`src/rtl/uart_host_pkg.sv`:
```
// Shared definitions for the UART host controller: register map, STATUS/CTRL/IE
// bit positions, TX engine states and a constant-evaluable clog2 helper.
package uart_host_pkg;

    localparam logic [1:0] ADDR_DATA   = 2'd0;
    localparam logic [1:0] ADDR_STATUS = 2'd1;
    localparam logic [1:0] ADDR_CTRL   = 2'd2;
    localparam logic [1:0] ADDR_IE     = 2'd3;

    localparam int ST_TX_FULL  = 0;
    localparam int ST_TX_EMPTY = 1;
    localparam int ST_TX_BUSY  = 2;
    localparam int ST_RX_VALID = 3;
    localparam int ST_RX_OVR   = 4;
    localparam int ST_TX_OVF   = 5;
    localparam int ST_AVAIL    = 6;
    localparam int ST_RX_BIT8  = 7;

    localparam int CTRL_EN       = 0;
    localparam int CTRL_BITS     = 1;
    localparam int CTRL_PARITY   = 2;
    localparam int CTRL_RATE_LSB = 4;

    localparam int IE_RX = 0;
    localparam int IE_TX = 1;

    localparam int RX_DEPTH = 4;

    typedef enum logic [1:0] {
        IDLE = 2'd0,
        LOAD = 2'd1,
        WAIT = 2'd2
    } tx_state_t;

    function automatic int clog2(input int value);
        int r;
        r = 0;
        while ((1 << r) < value) r++;
        return r;
    endfunction

endpackage

```
`src/rtl/uart_host_fifo.sv`:
```
// Synchronous first-word-fall-through FIFO; dout shows the head combinationally.
// Push when full is dropped unless a pop in the same cycle frees the slot.
module uart_host_fifo
    import uart_host_pkg::*;
#(
    parameter int WIDTH = 8,
    parameter int DEPTH = 4
) (
    input  logic             clk,
    input  logic             rst_n,
    input  logic             push,
    input  logic             pop,
    input  logic [WIDTH-1:0] din,
    output logic [WIDTH-1:0] dout,
    output logic             full,
    output logic             empty
);

    localparam int AW = clog2(DEPTH);

    logic [WIDTH-1:0] mem [DEPTH];
    logic [AW-1:0]    wr_ptr;
    logic [AW-1:0]    rd_ptr;
    logic [AW:0]      count;
    logic             do_push;
    logic             do_pop;

    assign empty   = (count == '0);
    assign full    = (count == (AW+1)'(DEPTH));
    assign do_pop  = pop && !empty;
    assign do_push = push && (!full || do_pop);
    assign dout    = mem[rd_ptr];

    always_ff @(posedge clk or negedge rst_n) begin
        if (!rst_n) begin
            wr_ptr <= '0;
            rd_ptr <= '0;
            count  <= '0;
        end else begin
            if (do_push) wr_ptr <= wr_ptr + 1'b1;
            if (do_pop)  rd_ptr <= rd_ptr + 1'b1;
            count <= count + (AW+1)'(do_push) - (AW+1)'(do_pop);
        end
    end

    // Storage carries no reset; the pointers alone define what is valid.
    always_ff @(posedge clk) begin
        if (do_push) mem[wr_ptr] <= din;
    end

endmodule

```
`src/rtl/uart_host_ctrl.sv`:
```
// CPU-side controller for the uart block: 4-register byte bus, TX FIFO + write handshake, RX capture, one irq.
// bus_rdata and irq are registered (1 cycle); TX bytes beyond a full FIFO are dropped. UART_HOST_RXFIFO_EN adds an RX FIFO.
module uart_host_ctrl
    import uart_host_pkg::*;
#(
    parameter int TX_DEPTH    = 4,
    parameter int HOLD_CYC    = 16,
    parameter int SYNC_STAGES = 2
) (
    input  logic       clk_CPU,
    input  logic       RST,
    input  logic [1:0] bus_addr,
    input  logic       bus_wr,
    input  logic       bus_rd,
    input  logic [7:0] bus_wdata,
    output logic [7:0] bus_rdata,
    output logic       irq,
    output logic       uart_en,
    output logic       uart_bits,
    output logic       uart_parity,
    output logic [3:0] uart_bitrate,
    output logic       UART_WRITE,
    output logic [7:0] DATA_IN_Tx,
    input  logic       IRQ_Tx,
    input  logic       IRQ_Rx,
    input  logic       UART_AVAIL,
    input  logic [9:0] DATA_OUT_Rx
);

    localparam int CNT_W = clog2(HOLD_CYC + 1);

    logic [7:0] ctrl_q;
    logic [7:0] ie_q;
    logic [7:0] rdata_q;
    logic [7:0] status;
    logic       tx_ovf_q;
    logic       rx_ovr_q;
    logic       irq_q;

    logic       wr_data, wr_status, wr_ctrl, wr_ie, rd_data;

    logic [SYNC_STAGES-1:0] tx_sync, rx_sync, avail_sync;
    logic       tx_prev, rx_prev;
    logic       tx_done, rx_done;

    logic       tx_full, tx_empty, tx_pop;
    logic [7:0] tx_head;

    tx_state_t  state, state_nxt;
    logic [CNT_W-1:0] cnt;
    logic       uart_write_q;
    logic [7:0] tx_byte_q;
    logic       tx_start, tx_busy;

    logic       rx_valid;
    logic [9:0] rx_word;
    logic       rx_ovr_set;

    assign wr_data   = bus_wr && (bus_addr == ADDR_DATA);
    assign wr_status = bus_wr && (bus_addr == ADDR_STATUS);
    assign wr_ctrl   = bus_wr && (bus_addr == ADDR_CTRL);
    assign wr_ie     = bus_wr && (bus_addr == ADDR_IE);
    assign rd_data   = bus_rd && (bus_addr == ADDR_DATA);

    assign uart_en      = ctrl_q[CTRL_EN];
    assign uart_bits    = ctrl_q[CTRL_BITS];
    assign uart_parity  = ctrl_q[CTRL_PARITY];
    assign uart_bitrate = ctrl_q[CTRL_RATE_LSB +: 4];
    assign UART_WRITE   = uart_write_q;
    assign DATA_IN_Tx   = tx_byte_q;
    assign bus_rdata    = rdata_q;
    assign irq          = irq_q;

    // IRQ_Tx / IRQ_Rx come from the uart clock domain; only synchronised edges are used.
    always_ff @(posedge clk_CPU or negedge RST) begin
        if (!RST) begin
            tx_sync    <= '0;
            rx_sync    <= '0;
            avail_sync <= '0;
            tx_prev    <= 1'b0;
            rx_prev    <= 1'b0;
        end else begin
            tx_sync    <= {tx_sync[SYNC_STAGES-2:0], IRQ_Tx};
            rx_sync    <= {rx_sync[SYNC_STAGES-2:0], IRQ_Rx};
            avail_sync <= {avail_sync[SYNC_STAGES-2:0], UART_AVAIL};
            tx_prev    <= tx_sync[SYNC_STAGES-1];
            rx_prev    <= rx_sync[SYNC_STAGES-1];
        end
    end

    assign tx_done = tx_sync[SYNC_STAGES-1] && !tx_prev;
    assign rx_done = rx_sync[SYNC_STAGES-1] && !rx_prev;

    uart_host_fifo #(.WIDTH(8), .DEPTH(TX_DEPTH)) u_tx_fifo (
        .clk   (clk_CPU),
        .rst_n (RST),
        .push  (wr_data),
        .pop   (tx_pop),
        .din   (bus_wdata),
        .dout  (tx_head),
        .full  (tx_full),
        .empty (tx_empty)
    );

    always_ff @(posedge clk_CPU or negedge RST) begin
        if (!RST) state <= IDLE;
        else      state <= state_nxt;
    end

    always_comb begin
        state_nxt = state;
        case (state)
            IDLE: if (!tx_empty && uart_en) state_nxt = LOAD;
            LOAD: begin
                if (!uart_en)        state_nxt = IDLE;
                else if (cnt == '0)  state_nxt = WAIT;
            end
            WAIT: if (!uart_en || tx_done) state_nxt = IDLE;
            default: state_nxt = IDLE;
        endcase
    end

    always_comb begin
        tx_start = (state == IDLE) && (state_nxt == LOAD);
        tx_busy  = (state != IDLE);
        tx_pop   = tx_start;
    end

    // UART_WRITE tracks the registered LOAD state so it is glitch-free toward the uart.
    always_ff @(posedge clk_CPU or negedge RST) begin
        if (!RST) begin
            cnt          <= '0;
            tx_byte_q    <= '0;
            uart_write_q <= 1'b0;
        end else begin
            uart_write_q <= (state_nxt == LOAD);
            if (tx_start) begin
                cnt       <= CNT_W'(HOLD_CYC - 1);
                tx_byte_q <= tx_head;
            end else if (state == LOAD && cnt != '0) begin
                cnt <= cnt - 1'b1;
            end
        end
    end

`ifdef UART_HOST_RXFIFO_EN
    logic rx_full, rx_empty;

    uart_host_fifo #(.WIDTH(10), .DEPTH(RX_DEPTH)) u_rx_fifo (
        .clk   (clk_CPU),
        .rst_n (RST),
        .push  (rx_done),
        .pop   (rd_data),
        .din   (DATA_OUT_Rx),
        .dout  (rx_word),
        .full  (rx_full),
        .empty (rx_empty)
    );

    assign rx_valid   = !rx_empty;
    assign rx_ovr_set = rx_done && rx_full && !rd_data;
`else
    logic [9:0] rx_data_q;
    logic       rx_valid_q;

    // A DATA read in the same cycle as rx_done empties the holder first, so no overrun.
    always_ff @(posedge clk_CPU or negedge RST) begin
        if (!RST) begin
            rx_data_q  <= '0;
            rx_valid_q <= 1'b0;
        end else if (rx_done && (!rx_valid_q || rd_data)) begin
            rx_data_q  <= DATA_OUT_Rx;
            rx_valid_q <= 1'b1;
        end else if (rd_data) begin
            rx_valid_q <= 1'b0;
        end
    end

    assign rx_word    = rx_data_q;
    assign rx_valid   = rx_valid_q;
    assign rx_ovr_set = rx_done && rx_valid_q && !rd_data;
`endif

    always_comb begin
        status              = '0;
        status[ST_TX_FULL]  = tx_full;
        status[ST_TX_EMPTY] = tx_empty;
        status[ST_TX_BUSY]  = tx_busy;
        status[ST_RX_VALID] = rx_valid;
        status[ST_RX_OVR]   = rx_ovr_q;
        status[ST_TX_OVF]   = tx_ovf_q;
        status[ST_AVAIL]    = avail_sync[SYNC_STAGES-1];
        status[ST_RX_BIT8]  = rx_word[8];
    end

    // Sticky flags: a new event in the clearing cycle wins over the write-1-to-clear.
    always_ff @(posedge clk_CPU or negedge RST) begin
        if (!RST) begin
            ctrl_q   <= '0;
            ie_q     <= '0;
            tx_ovf_q <= 1'b0;
            rx_ovr_q <= 1'b0;
            rdata_q  <= '0;
            irq_q    <= 1'b0;
        end else begin
            if (wr_ctrl) ctrl_q <= bus_wdata;
            if (wr_ie)   ie_q   <= bus_wdata;

            if (wr_data && tx_full && !tx_pop)          tx_ovf_q <= 1'b1;
            else if (wr_status && bus_wdata[ST_TX_OVF]) tx_ovf_q <= 1'b0;

            if (rx_ovr_set)                             rx_ovr_q <= 1'b1;
            else if (wr_status && bus_wdata[ST_RX_OVR]) rx_ovr_q <= 1'b0;

            if (bus_rd) begin
                case (bus_addr)
                    ADDR_DATA:   rdata_q <= rx_word[7:0];
                    ADDR_STATUS: rdata_q <= status;
                    ADDR_CTRL:   rdata_q <= ctrl_q;
                    default:     rdata_q <= ie_q;
                endcase
            end

            irq_q <= (rx_valid && ie_q[IE_RX]) || (tx_empty && !tx_busy && ie_q[IE_TX]);
        end
    end

    logic unused_bits;
    assign unused_bits = ^{rx_word[9], ctrl_q[3], ie_q[7:2]};

endmodule

```
`config.mk`:
```
export PLATFORM = ihp-sg13g2
export DESIGN_NAME = uart_host_ctrl
export DESIGN_NICKNAME = d
export VERILOG_FILES = /design/src/rtl/uart_host_pkg.sv /design/src/rtl/uart_host_fifo.sv /design/src/rtl/uart_host_ctrl.sv
export SDC_FILE = /design/constraint.sdc
export NUM_CORES = 1
export LEC_CHECK = 0
export BUFFER_PORTS_ARGS = -buffer_cell sg13g2_buf_4
export CORE_MARGIN = 20
export CORE_UTILIZATION = 40
export DETAILED_ROUTE_END_ITERATION = 8
export GPL_TIMING_DRIVEN = 0
export HOLD_SLACK_MARGIN = 0.08
export PLACE_DENSITY = 0.64
export SYNTH_ARGS = -nofsm -noshare
export SYNTH_HDL_FRONTEND = slang
export SYNTH_SLANG_ARGS = --single-unit
```
`constraint.sdc`:
```
create_clock -name clk_CPU -period 1.3 [get_ports clk_CPU]
set_input_delay 0 -clock clk_CPU [delete_from_list [all_inputs] [get_ports clk_CPU]]
set_output_delay 0 -clock clk_CPU [all_outputs]
set_load 0.05 [all_outputs]
```
==> results.json, run 1 <==
{
  "seq_power_share_pct": 53.5,
  "power.combinational.fraction_pct": 20.9,
  "cts_tree": "built",
  "clock_latency_ns": 0.30,
  "grt.overflow.total": 0,
  "fin_tns_setup_ns": 0,
  "power.clock.fraction_pct": 25.6,
  "nWellTaps": 0,
  "placement.io_buffers": 48,
  "cellInternalPower_mw": 8.58,
  "min-delay-start": "bus_addr[1]",
  "worst_path_most_repeated_cell": "sg13g2_buf_4",
  "top_layer_used": "Metal4",
  "wire_length_of_the_first_global_routing_pass_mm": 20.5,
  "critical_path.n_buffers_inverters": 4,
  "drv.max_cap_violation_count": 0,
  "timing.max_slew.rel_slack_pct": 83.3,
  "synth_commonest_cells": "sg13g2_dfrbpq_1 (99), sg13g2_mux2_1 (72), sg13g2_mux4_1 (16)",
  "reg2reg_slack_ns": 0.07,
  "place_ws_ns": -0.205,
  "numCtsBuffers": 17,
  "clk_pin_slew_ns": 0.03,
  "post-synth-top-count-cell": "sg13g2_dfrbpq_1",
  "crit_type": "in -> reg",
  "drc": 0,
  "max-clock-path-buffers": 2,
  "finalClockSkew_ns": 0.00975,
  "syn_area_mm2": 0.00778,
  "tritoncts_num_sinks": 99,
  "cp_data_required_time_ns": 1.47,
  "routed-wl-metal3_mm": 5.68,
  "postLayoutSetupSlackWorst_ns": 0.0745,
  "area_growth_pct": 31.2,
  "setup.worst_path.end_class": "register",
  "critPathMaxFanout": 7,
  "gpl_wtd_cong": 0.499,
  "hpwlAfterDp_mm": 9.89,
  "critical_path.top_delay_family": "buffers and inverters",
  "failed_checks": "fanout limit",
  "power.static_leakage_nw": 628,
  "setup_crit_start_kind": "input pin",
  "hold_path_class": "in -> reg",
  "detailedRoute.firstIterationViolations": 60,
  "final.min_clock_period_ns": 1.23,
  "detail_route.wirelength.metal2_mm": 7.55,
  "synth_seq_area_share_pct": 62.3,
  "antenna_cells_inserted": 0,
  "design.final.nets": 477,
  "grt_antenna_before_repair": 0,
  "floorplan.die.width_um": 179,
  "cts.htree.levels": 4,
  "drtAntennaViolNets": 0,
  "worstHoldEndpoint": "bus_rdata[0]$_DFFE_PN0P_",
  "timing_hold_violations_final": 0,
  "fin_crit_sh_pct": 94.3,
  "series_of_cell_instances_along_the_critical_path": "buf_4, dlygate4sd3_1, nand2b_2, nor2_2, o21ai_1, buf_4, nor3_2, buf_2, mux2_1",
  "synth.yosys.warnings": 1,
  "chipHeight_um": 179,
  "synthFlopType": "sg13g2_dfrbpq_1",
  "synth_seq_cells": 99,
  "cts.root.buffer_cell": "sg13g2_buf_8",
  "amount_of_wire_on_metal4_after_detailed_routing_um": 175,
  "initial_core_util_pct": 41.1,
  "timing.rr.start": "state[1]$_DFF_PN0_",
  "layout-drive-gt1-share_pct": 19.3,
  "final-setup-viol-count": 0,
  "yosys_top_cell_by_area": "sg13g2_dfrbpq_1",
  "vias_after_detailed_routing": 2673,
  "slew_of_the_pin_with_the_lowest_slew_margin_ns": 0.418,
  "pwr_density_cell_mw_per_mm2": 1070,
  "dr.pass1.iters": 4,
  "grt_start_max_net_pins": 17,
  "postRouteWirelength_mm": 13.4,
  "post_synthesis_cell_type_count": 27,
  "coreArea_mm2": 0.0189,
  "crit-reg2reg-capture": "u_tx_fifo.mem[2][1]$_DFFE_PP_",
  "holdWs_ns": 0.0979,
  "die_area_mm2": 0.0322,
  "postSynthAreaPerCell_um2": 26.0,
  "timing.fmax_mhz": 816,
  "floorplan.rows": 36,
  "netlist_top_cells_area": "sg13g2_dfrbpq_1 (62%), sg13g2_mux2_1 (17%), sg13g2_mux4_1 (7.8%)",
  "outcome": "finished with violations",
  "slew_viol_final": 0,
  "grtUsageTotal_pct": 5.87,
  "fanout_violations": 1,
  "rsz0062_at_grt": "false",
  "vias_per_cell": 5.80,
  "peakVddDrop_mv": 10.3,
  "netSwitchingPower_mw": 2.30,
  "grt_pass1_vias": 2952,
  "fillerInstances": 999,
  "slowest_delay_ns": 0.38,
  "yosys.area.top_type_share_pct": 62.3,
  "crit_slowest_cell": "sg13g2_dlygate4sd3_1",
  "power.share.switching_pct": 21.1,
  "num_io_pins": 52,
  "arrival_ns": 1.40,
  "netlist_instances": 299,
  "hold_path_depth": 4,
  "worst-r2r-cell-count": 7,
  "wl_per_cell_um": 29.1
}
layout make-up:
class	count	area (um2)	share of cell area [%]
plain buffers	15	131	1.28
clock inverters	13	70.8	0.693
repair buffers	102	1360	13.4
clock buffers	17	749	7.34
inverters	10	56.2	0.551
multi-input cells	173	2750	27.0
flip-flops and latches	99	4850	47.5
tie cells	32	232	2.28
tightest hold or removal path: stages:
cell           delay [ns]
sg13g2_buf_4         0.06
sg13g2_buf_2         0.09
sg13g2_mux4_1        0.10
sg13g2_mux2_1        0.09
metal layers:
| metal | track usage [%] | up-vias |
|---|---|---|
| Metal5 | 0 | - |
| Metal4 | 0.0284 | 0 |
| Metal3 | 9.41 | 32 |
| Metal2 | 14.6 | 1196 |
| Metal1 | - | 1445 |
power by group through the flow:
stage / logic (mW) / clock network, mW / registers [mW]
2_1_floorplan: 1.26 / 0 / 6.08
3_3_place_gp: 2.15 / 0 / 5.84
3_5_place_dp: 2.22 / 0 / 5.86
4_1_cts: 2.29 / 2.83 / 5.83
5_1_grt: 2.44 / 2.93 / 5.90
6_report: 2.28 / 2.79 / 5.82
worst max path at each step:
stage,end,startpoint,cells after the start
2_1_floorplan,u_tx_fifo.mem[1][0]$_DFFE_PP_,ctrl_q[0]$_DFFE_PN0P_,5
3_3_place_gp,u_tx_fifo.mem[1][5]$_DFFE_PP_,state[0]$_DFF_PN0_,6
3_5_place_dp,DATA_IN_Tx[7]$_DFFE_PN0P_,u_tx_fifo.count[2]$_DFF_PN0_,6
4_1_cts,u_tx_fifo.mem[0][5]$_DFFE_PP_,u_tx_fifo.count[1]$_DFF_PN0_,7
5_1_grt,DATA_IN_Tx[3]$_DFFE_PN0P_,u_tx_fifo.rd_ptr[0]$_DFFE_PN0P_,4
6_report,u_tx_fifo.mem[2][1]$_DFFE_PP_,bus_addr[1],9
layout by cell type (no fill, tap or decap), types with 2 or more instances in the layout:
cell,netlist,final
sg13g2_dfrbpq_1,99,98
sg13g2_mux2_1,72,72
sg13g2_buf_4,1,50
sg13g2_buf_1,10,32
sg13g2_tiehi,1,32
sg13g2_dlygate4sd3_1,0,24
sg13g2_inv_1,10,22
sg13g2_mux4_1,16,16
sg13g2_buf_16,0,16
sg13g2_nand2_1,13,13
sg13g2_o21ai_1,13,13
sg13g2_nand2b_1,13,12
sg13g2_buf_2,5,8
sg13g2_nand3_1,6,6
sg13g2_nor3_1,7,6
sg13g2_nor2_1,5,5
sg13g2_nor2b_1,4,4
sg13g2_a21oi_1,4,4
sg13g2_nor3_2,3,4
sg13g2_buf_8,0,4
sg13g2_xnor2_1,3,3
sg13g2_nand2b_2,1,2
sg13g2_nor2_2,2,2
sg13g2_a221oi_1,2,2
sg13g2_nand3b_1,2,2
sg13g2_nor4_1,2,2
state kept, by name, indices dropped and copies added, names as in the netlist, 3 cells and up:
register,cells
DATA_IN_Tx,8
bus_rdata,8
cnt,5
ctrl_q,8
ie_q,8
rx_data_q,9
u_tx_fifo.count,3
u_tx_fifo.mem,32
stage by stage:
| stage | utilization [%] | total power [mW] | cells | instance area (um2) |
|---|---|---|---|---|
| after floorplan | - | 7.34 | 330 | 8010 |
| after global placement | 45.9 | 7.99 | 378 | 8700 |
| after global routing | 53.9 | 11.3 | 461 | 10200 |
| after detailed placement | 46.8 | 8.08 | 399 | 8860 |
| final | 53.9 | 10.9 | 461 | 10200 |
| after CTS | 53.6 | 10.9 | 457 | 10100 |
what timing repair did:
item | in CTS | in global routing
pin swaps | 2 | 4
hold buffers | 24 | 0
setup endpoints to repair | 40 | 46
cloned | 0 | 0
setup buffers | 4 | 5
resized for setup | 5 | 6
hold endpoints to repair | 67 | 0
cells by family (layout without fill, tap and decap cells):
| kind of cell | count (synthesis) | in the layout | synth area share (%) |
|---|---|---|---|
| buf+inv | 26 | 157 | 2.40 |
| simple gates | 61 | 61 | 7.30 |
| compound gates | 20 | 20 | 2.49 |
| mux | 88 | 88 | 24.6 |
| flops | 99 | 99 | 62.3 |
| other cells | 1 | 32 | 0.0933 |
| xor+xnor | 4 | 4 | 0.746 |
(Power assumes the default switching activity.)
==> run 2: changes to the inputs <==
--- a/config.mk
+++ b/config.mk
@@ -12,6 +12,7 @@
 export GPL_TIMING_DRIVEN = 0
 export HOLD_SLACK_MARGIN = 0.08
 export PLACE_DENSITY = 0.64
+export RECOVER_POWER = 25
 export SYNTH_ARGS = -nofsm -noshare
 export SYNTH_HDL_FRONTEND = slang
 export SYNTH_SLANG_ARGS = --single-unit
==> constraint.sdc (replaced) <==
create_clock -name clk_CPU -period 1.51 [get_ports clk_CPU]
set_input_delay 0 -clock clk_CPU [delete_from_list [all_inputs] [get_ports clk_CPU]]
set_output_delay 0 -clock clk_CPU [all_outputs]
set_load 0.05 [all_outputs]
==> results.json, run 2 (synthesis results as in run 1) <==
{
  "area_growth_pct": 28.4,
  "cts_tree": "built",
  "timing_hold_violations_final": 0,
  "floorplan.die.width_um": 179,
  "slowest_delay_ns": 0.35,
  "final-setup-viol-count": 0,
  "drtAntennaViolNets": 0,
  "coreArea_mm2": 0.0189,
  "chipHeight_um": 179,
  "detail_route.wirelength.metal2_mm": 7.64,
  "hpwlAfterDp_mm": 9.89,
  "fillerInstances": 978,
  "numCtsBuffers": 17,
  "postLayoutSetupSlackWorst_ns": 0.114,
  "setup_crit_start_kind": "input pin",
  "wire_length_of_the_first_global_routing_pass_mm": 21.2,
  "final_cell_mix": "sg13g2_dfrbpq_1 (99), sg13g2_mux2_1 (72), sg13g2_buf_1 (50)",
  "hold_path_class": "in -> reg",
  "grtUsageTotal_pct": 6.00,
  "layout-drive-gt1-share_pct": 12.7,
  "design.final.nets": 472,
  "dr.pass1.iters": 4,
  "grt_pass1_vias": 3004,
  "power.static_leakage_nw": 642,
  "peakVddDrop_mv": 13.0,
  "grt_antenna_before_repair": 0,
  "slew_viol_final": 0,
  "grt.overflow.total": 0,
  "drc": 0,
  "antenna_cells_inserted": 0,
  "series_of_cell_instances_along_the_critical_path": "dlygate4sd3_1, buf_2, buf_2, nand2b_1, o21ai_1, nor2b_1, buf_1, buf_1, mux2_1",
  "layout_commonest_cell": "sg13g2_dfrbpq_1",
  "place_ws_ns": 0.00528,
  "critPathMaxFanout": 8,
  "cts.htree.levels": 4,
  "amount_of_wire_on_metal4_after_detailed_routing_um": 105,
  "top_regs": "u_tx_fifo.mem (32), rx_data_q (9)",
  "vias_after_detailed_routing": 2657,
  "finalClockSkew_ns": 0.00665,
  "fanout_violations": 1,
  "power.combinational.fraction_pct": 19.8,
  "largest_reg_flops": 32,
  "crit_slowest_cell": "sg13g2_dlygate4sd3_1",
  "final.min_clock_period_ns": 1.40,
  "crit_type": "in -> reg",
  "grt_start_max_net_pins": 17,
  "wl_per_cell_um": 29.8,
  "nWellTaps": 0,
  "fin_tns_setup_ns": 0,
  "num_io_pins": 52,
  "clk_pin_slew_ns": 0.03,
  "netSwitchingPower_mw": 1.97,
  "slew_of_the_pin_with_the_lowest_slew_margin_ns": 0.400,
  "pwr_density_cell_mw_per_mm2": 924,
  "seq_power_share_pct": 54.2,
  "placement.io_buffers": 48,
  "routed-wl-metal3_mm": 5.84,
  "postRouteWirelength_mm": 13.6,
  "detailedRoute.firstIterationViolations": 126,
  "die_area_mm2": 0.0322,
  "outcome": "finished with violations",
  "clock_latency_ns": 0.30,
  "power.clock.fraction_pct": 26.1,
  "cts.root.buffer_cell": "sg13g2_buf_8",
  "cellInternalPower_mw": 7.25,
  "tritoncts_num_sinks": 99,
  "failed_checks": "fanout limit",
  "initial_core_util_pct": 41.1,
  "rsz0062_at_grt": "false",
  "register_with_the_most_flip_flops": "u_tx_fifo.mem",
  "cp_data_required_time_ns": 1.68,
  "fin_crit_sh_pct": 92.5,
  "floorplan.rows": 36,
  "vias_per_cell": 5.83,
  "drv.max_cap_violation_count": 0,
  "timing.max_slew.rel_slack_pct": 84.1,
  "top_layer_used": "Metal5",
  "timing.fmax_mhz": 716,
  "gpl_wtd_cong": 0.496,
  "max-clock-path-buffers": 2,
  "power.share.switching_pct": 21.4,
  "arrival_ns": 1.57,
  "reg2reg_slack_ns": 0.15,
  "setup.worst_path.end_class": "register"
}
[run 2: critical path, delay by kind of cell]
kind | cells | cell delay, ns
buffers and inverters | 5 | 0.94
and+or+nand+nor | 2 | 0.24
AOI/OAI and AO/OA | 1 | 0.18
muxes | 1 | 0.22
[run 2: area by class of cell]
cell class	count	area, um2	area share [%]
timing repair buffer	96	1160	11.6
buffer	16	131	1.31
multi-input combinational	173	2740	27.5
sequential	99	4850	48.6
tie	32	232	2.33
inverter	10	54.4	0.545
clock inverter	13	70.8	0.708
clock buffer	17	749	7.50
[run 2: final timing paths]
path                                         startpoint                            end  depth (start not counted)
min in group asynchronous                           RST   u_tx_fifo.count[2]$_DFF_PN0_                          3
min                                         bus_addr[1]       bus_rdata[1]$_DFFE_PN0P_                          4
max reg2reg                u_tx_fifo.count[1]$_DFF_PN0_  u_tx_fifo.mem[0][1]$_DFFE_PP_                          7
max                                              bus_rd       rx_data_q[8]$_DFFE_PN0P_                          9
max in group asynchronous                           RST            ie_q[4]$_DFFE_PN0P_                          6
min reg2reg                        rx_sync[0]$_DFF_PN0_           rx_sync[1]$_DFF_PN0_                          0
[run 2: layer usage]
metal	GRT usage, %	up-vias
Metal1	-	1436
Metal5	0	-
Metal2	15.2	1202
Metal3	9.41	17
Metal4	0	2
[run 2: metrics by stage]
stage          util, %  power, mW  cell area [um2]  instances  hold slack (ns)
6_report          52.7       9.23             9990        456            0.136
5_1_grt           52.7       9.57             9990        456            0.145
4_1_cts           53.2       9.42            10100        454           0.0876
3_5_place_dp      46.7       6.95             8850        399           0.0930
3_3_place_gp      45.9       6.87             8700        378           0.0923
2_1_floorplan        -       6.32             8010        330           0.0322
[run 2: repair_timing]
action,4_1_cts,5_1_grt
hold endpoints to repair,67,0
resized for setup,1,3
setup buffers,0,2
endpoints found under the setup margin,4,29
pin swaps,0,2
hold buffers,25,0
[run 2: power by group through the flow]
stage / clock network, mW / registers (mW) / logic (mW)
global placement: 0 / 5.02 / 1.85
detailed placement: 0 / 5.04 / 1.90
CTS: 2.44 / 5.02 / 1.96
finish: 2.40 / 5.00 / 1.82
global route: 2.53 / 5.07 / 1.97
floorplan: 0 / 5.24 / 1.08
==> run 3: changes to the inputs <==
--- a/config.mk
+++ b/config.mk
@@ -15,4 +15,5 @@
 export RECOVER_POWER = 25
 export SYNTH_ARGS = -nofsm -noshare
 export SYNTH_HDL_FRONTEND = slang
+export SYNTH_HIERARCHICAL = 1
 export SYNTH_SLANG_ARGS = --single-unit
==> results.json, run 3 <==
{
  "worstHoldEndpoint": "bus_rdata[2]$_DFFE_PN0P_",
  "fin_util_pct": 54.2,
  "hold_path_class": "in -> reg",
  "drc": 0,
  "layout_commonest_cell": "sg13g2_dfrbpq_1",
  "synth.yosys.warnings": 4,
  "slew_viol_final": 0,
  "netlist_instances": 335,
  "place_ws_ns": -0.407,
  "min-delay-start": "bus_addr[0]",
  "synth_commonest_cells": "sg13g2_dfrbpq_1 (99), sg13g2_mux2_1 (70), sg13g2_o21ai_1 (24)",
  "netlist_top_cells_area": "sg13g2_dfrbpq_1 (61%), sg13g2_mux2_1 (16%), sg13g2_mux4_1 (3.8%)",
  "crit_slowest_cell": "sg13g2_dfrbpq_1",
  "timing_hold_violations_final": 0,
  "setup_crit_start_kind": "register",
  "wire_length_of_the_first_global_routing_pass_mm": 21.9,
  "slowest_delay_ns": 0.21,
  "chipHeight_um": 182,
  "grt.overflow.total": 0,
  "fin_tns_setup_ns": 0,
  "arrival_ns": 1.60,
  "grt_antenna_before_repair": 0,
  "stdcell_area_mm2": 0.0104,
  "routed-wl-metal3_mm": 6.29,
  "num_io_pins": 52,
  "timing.rr.start": "u_tx_fifo/count[1]$_DFF_PN0_",
  "finalClockSkew_ns": 0.00456,
  "placement.io_buffers": 50,
  "hpwlAfterDp_mm": 10.3,
  "fin_crit_sh_pct": 94.1,
  "detailedRoute.firstIterationViolations": 132,
  "amount_of_wire_on_metal4_after_detailed_routing_um": 66,
  "floorplan.rows": 36,
  "slew_of_the_pin_with_the_lowest_slew_margin_ns": 0.384,
  "holdWs_ns": 0.125,
  "drv.max_cap_violation_count": 0,
  "grtUsageTotal_pct": 5.95,
  "yosys.area.top_type_share_pct": 60.5,
  "fanout_violations": 1,
  "final-setup-viol-count": 0,
  "power.static_leakage_nw": 645,
  "timing.fmax_mhz": 703,
  "setup.worst_path.end_class": "register",
  "clk_pin_slew_ns": 0.03,
  "fillerInstances": 963,
  "die_area_mm2": 0.0329,
  "postSynthAreaPerCell_um2": 23.9,
  "gpl_wtd_cong": 0.508,
  "reg2reg_slack_ns": 0.09,
  "crit-reg2reg-capture": "u_tx_fifo/mem[1][7]$_DFFE_PP_",
  "vias_after_detailed_routing": 2869,
  "numCtsBuffers": 17,
  "area_growth_pct": 30.0,
  "wl_per_cell_um": 28.0,
  "failed_checks": "fanout limit",
  "series_of_cell_instances_along_the_critical_path": "buf_16, buf_4, nor3_2, nand3b_1, inv_1, buf_4, nor2b_2, a21oi_2, nor2b_2, buf_8, mux2_1",
  "largest_reg_flops": 32,
  "postRouteWirelength_mm": 13.9,
  "grt_start_max_net_pins": 17,
  "max-clock-path-buffers": 2,
  "syn_area_mm2": 0.00801,
  "coreArea_mm2": 0.0192,
  "cts.htree.levels": 4,
  "peakVddDrop_mv": 9.33,
  "critPathMaxFanout": 8,
  "outcome": "finished with violations",
  "antenna_cells_inserted": 0,
  "synth_seq_cells": 99,
  "top_regs": "u_tx_fifo/mem (32), rx_data_q (9)",
  "timing.max_slew.rel_slack_pct": 84.7,
  "hold_path_depth": 5,
  "tritoncts_num_sinks": 99,
  "register_with_the_most_flip_flops": "u_tx_fifo/mem",
  "post_synthesis_cell_type_count": 35,
  "postLayoutSetupSlackWorst_ns": 0.0884,
  "final.min_clock_period_ns": 1.42,
  "synth_seq_area_share_pct": 60.5,
  "post-synth-top-count-cell": "sg13g2_dfrbpq_1",
  "detail_route.wirelength.metal2_mm": 7.59,
  "initial_core_util_pct": 41.7,
  "nWellTaps": 0,
  "floorplan.die.width_um": 182,
  "synthFlopType": "sg13g2_dfrbpq_1",
  "vias_per_cell": 5.76,
  "rsz0062_at_grt": "false",
  "worst-r2r-cell-count": 11,
  "yosys_top_cell_by_area": "sg13g2_dfrbpq_1",
  "drtAntennaViolNets": 0,
  "final_cell_mix": "sg13g2_dfrbpq_1 (99), sg13g2_mux2_1 (70), sg13g2_buf_4 (51)",
  "cp_data_required_time_ns": 1.69,
  "crit_type": "reg -> reg",
  "pwr_density_cell_mw_per_mm2": 921,
  "cts.root.buffer_cell": "sg13g2_buf_8",
  "layout-drive-gt1-share_pct": 17.9,
  "design.final.nets": 514,
  "grt_pass1_vias": 3178,
  "dr.pass1.iters": 4,
  "clock_latency_ns": 0.29,
  "cts_tree": "built",
  "placed_area_mm2": 0.00914
}
## run 3: how the worst max path moves through the flow
stage          slack (ns)                       endpoint                          from  cells after the start
5_1_grt             0.004  u_tx_fifo/mem[1][6]$_DFFE_PP_  u_tx_fifo/count[1]$_DFF_PN0_                     11
4_1_cts             0.006      DATA_IN_Tx[4]$_DFFE_PN0P_  u_tx_fifo/count[0]$_DFF_PN0_                      8
6_report             0.09  u_tx_fifo/mem[1][7]$_DFFE_PP_  u_tx_fifo/count[1]$_DFF_PN0_                     11
3_5_place_dp        -0.41  u_tx_fifo/mem[0][7]$_DFFE_PP_  u_tx_fifo/count[1]$_DFF_PN0_                     12
3_3_place_gp        -0.22  u_tx_fifo/mem[0][3]$_DFFE_PP_  u_tx_fifo/count[1]$_DFF_PN0_                     10
2_1_floorplan        0.11  u_tx_fifo/mem[0][0]$_DFFE_PP_  u_tx_fifo/count[1]$_DFF_PN0_                     10
## run 3: area by class of cell
class                      count  area [um2]  area share [%]
sequential                    99        4850            46.6
multi-input combinational    202        2790            26.8
timing repair buffer         103        1360            13.0
clock buffer                  17         749            7.20
buffer                        21         308            2.96
tie                           32         232            2.23
clock inverter                13        70.8           0.680
inverter                      11        59.9           0.575
## run 3: logic make-up after synthesis
logic type	share of synthesized area, %
multiplexers	19.7
AO/OA/AOI/OAI	6.13
other	0.0906
flip-flops	60.5
buffers and inverters	4.69
AND/OR/NAND/NOR	7.97
XOR/XNOR	0.906
## run 3: worst max-delay path: cells and delay by family (launching register included)
family	cells	cell delay, ns
AOI/OAI and AO/OA	1	0.10
buffers and inverters	5	0.47
DFF	1	0.21
muxes	1	0.15
and+or+nand+nor	4	0.35
## run 3: repair_timing
action | 4_1_cts | 5_1_grt
hold endpoints to repair | 65 | 0
pin swaps | 1 | 0
setup endpoints to repair | 46 | 37
resized for setup | 3 | 6
setup buffers | 2 | 1
hold buffers | 25 | 0
## run 3: metal layers
layer / share of wire [%] / GRT usage (%)
Metal5: 0 / 0
Metal4: 0.47 / 0
Metal3: 45 / 9.58
Metal2: 54 / 14.8
## run 3: where the power goes
group	internal (mW)	switching, mW	total, mW
Sequential	4.69	0.325	5.01
Clock	1.61	0.797	2.41
Combinational	1.20	0.968	2.17
Total	7.50	2.09	9.59
## run 3: metrics by stage
stage	cells	total power, mW
floorplan	366	6.48
global placement	416	7.04
detailed placement	441	7.15
CTS	497	9.65
global route	498	9.96
finish	498	9.59
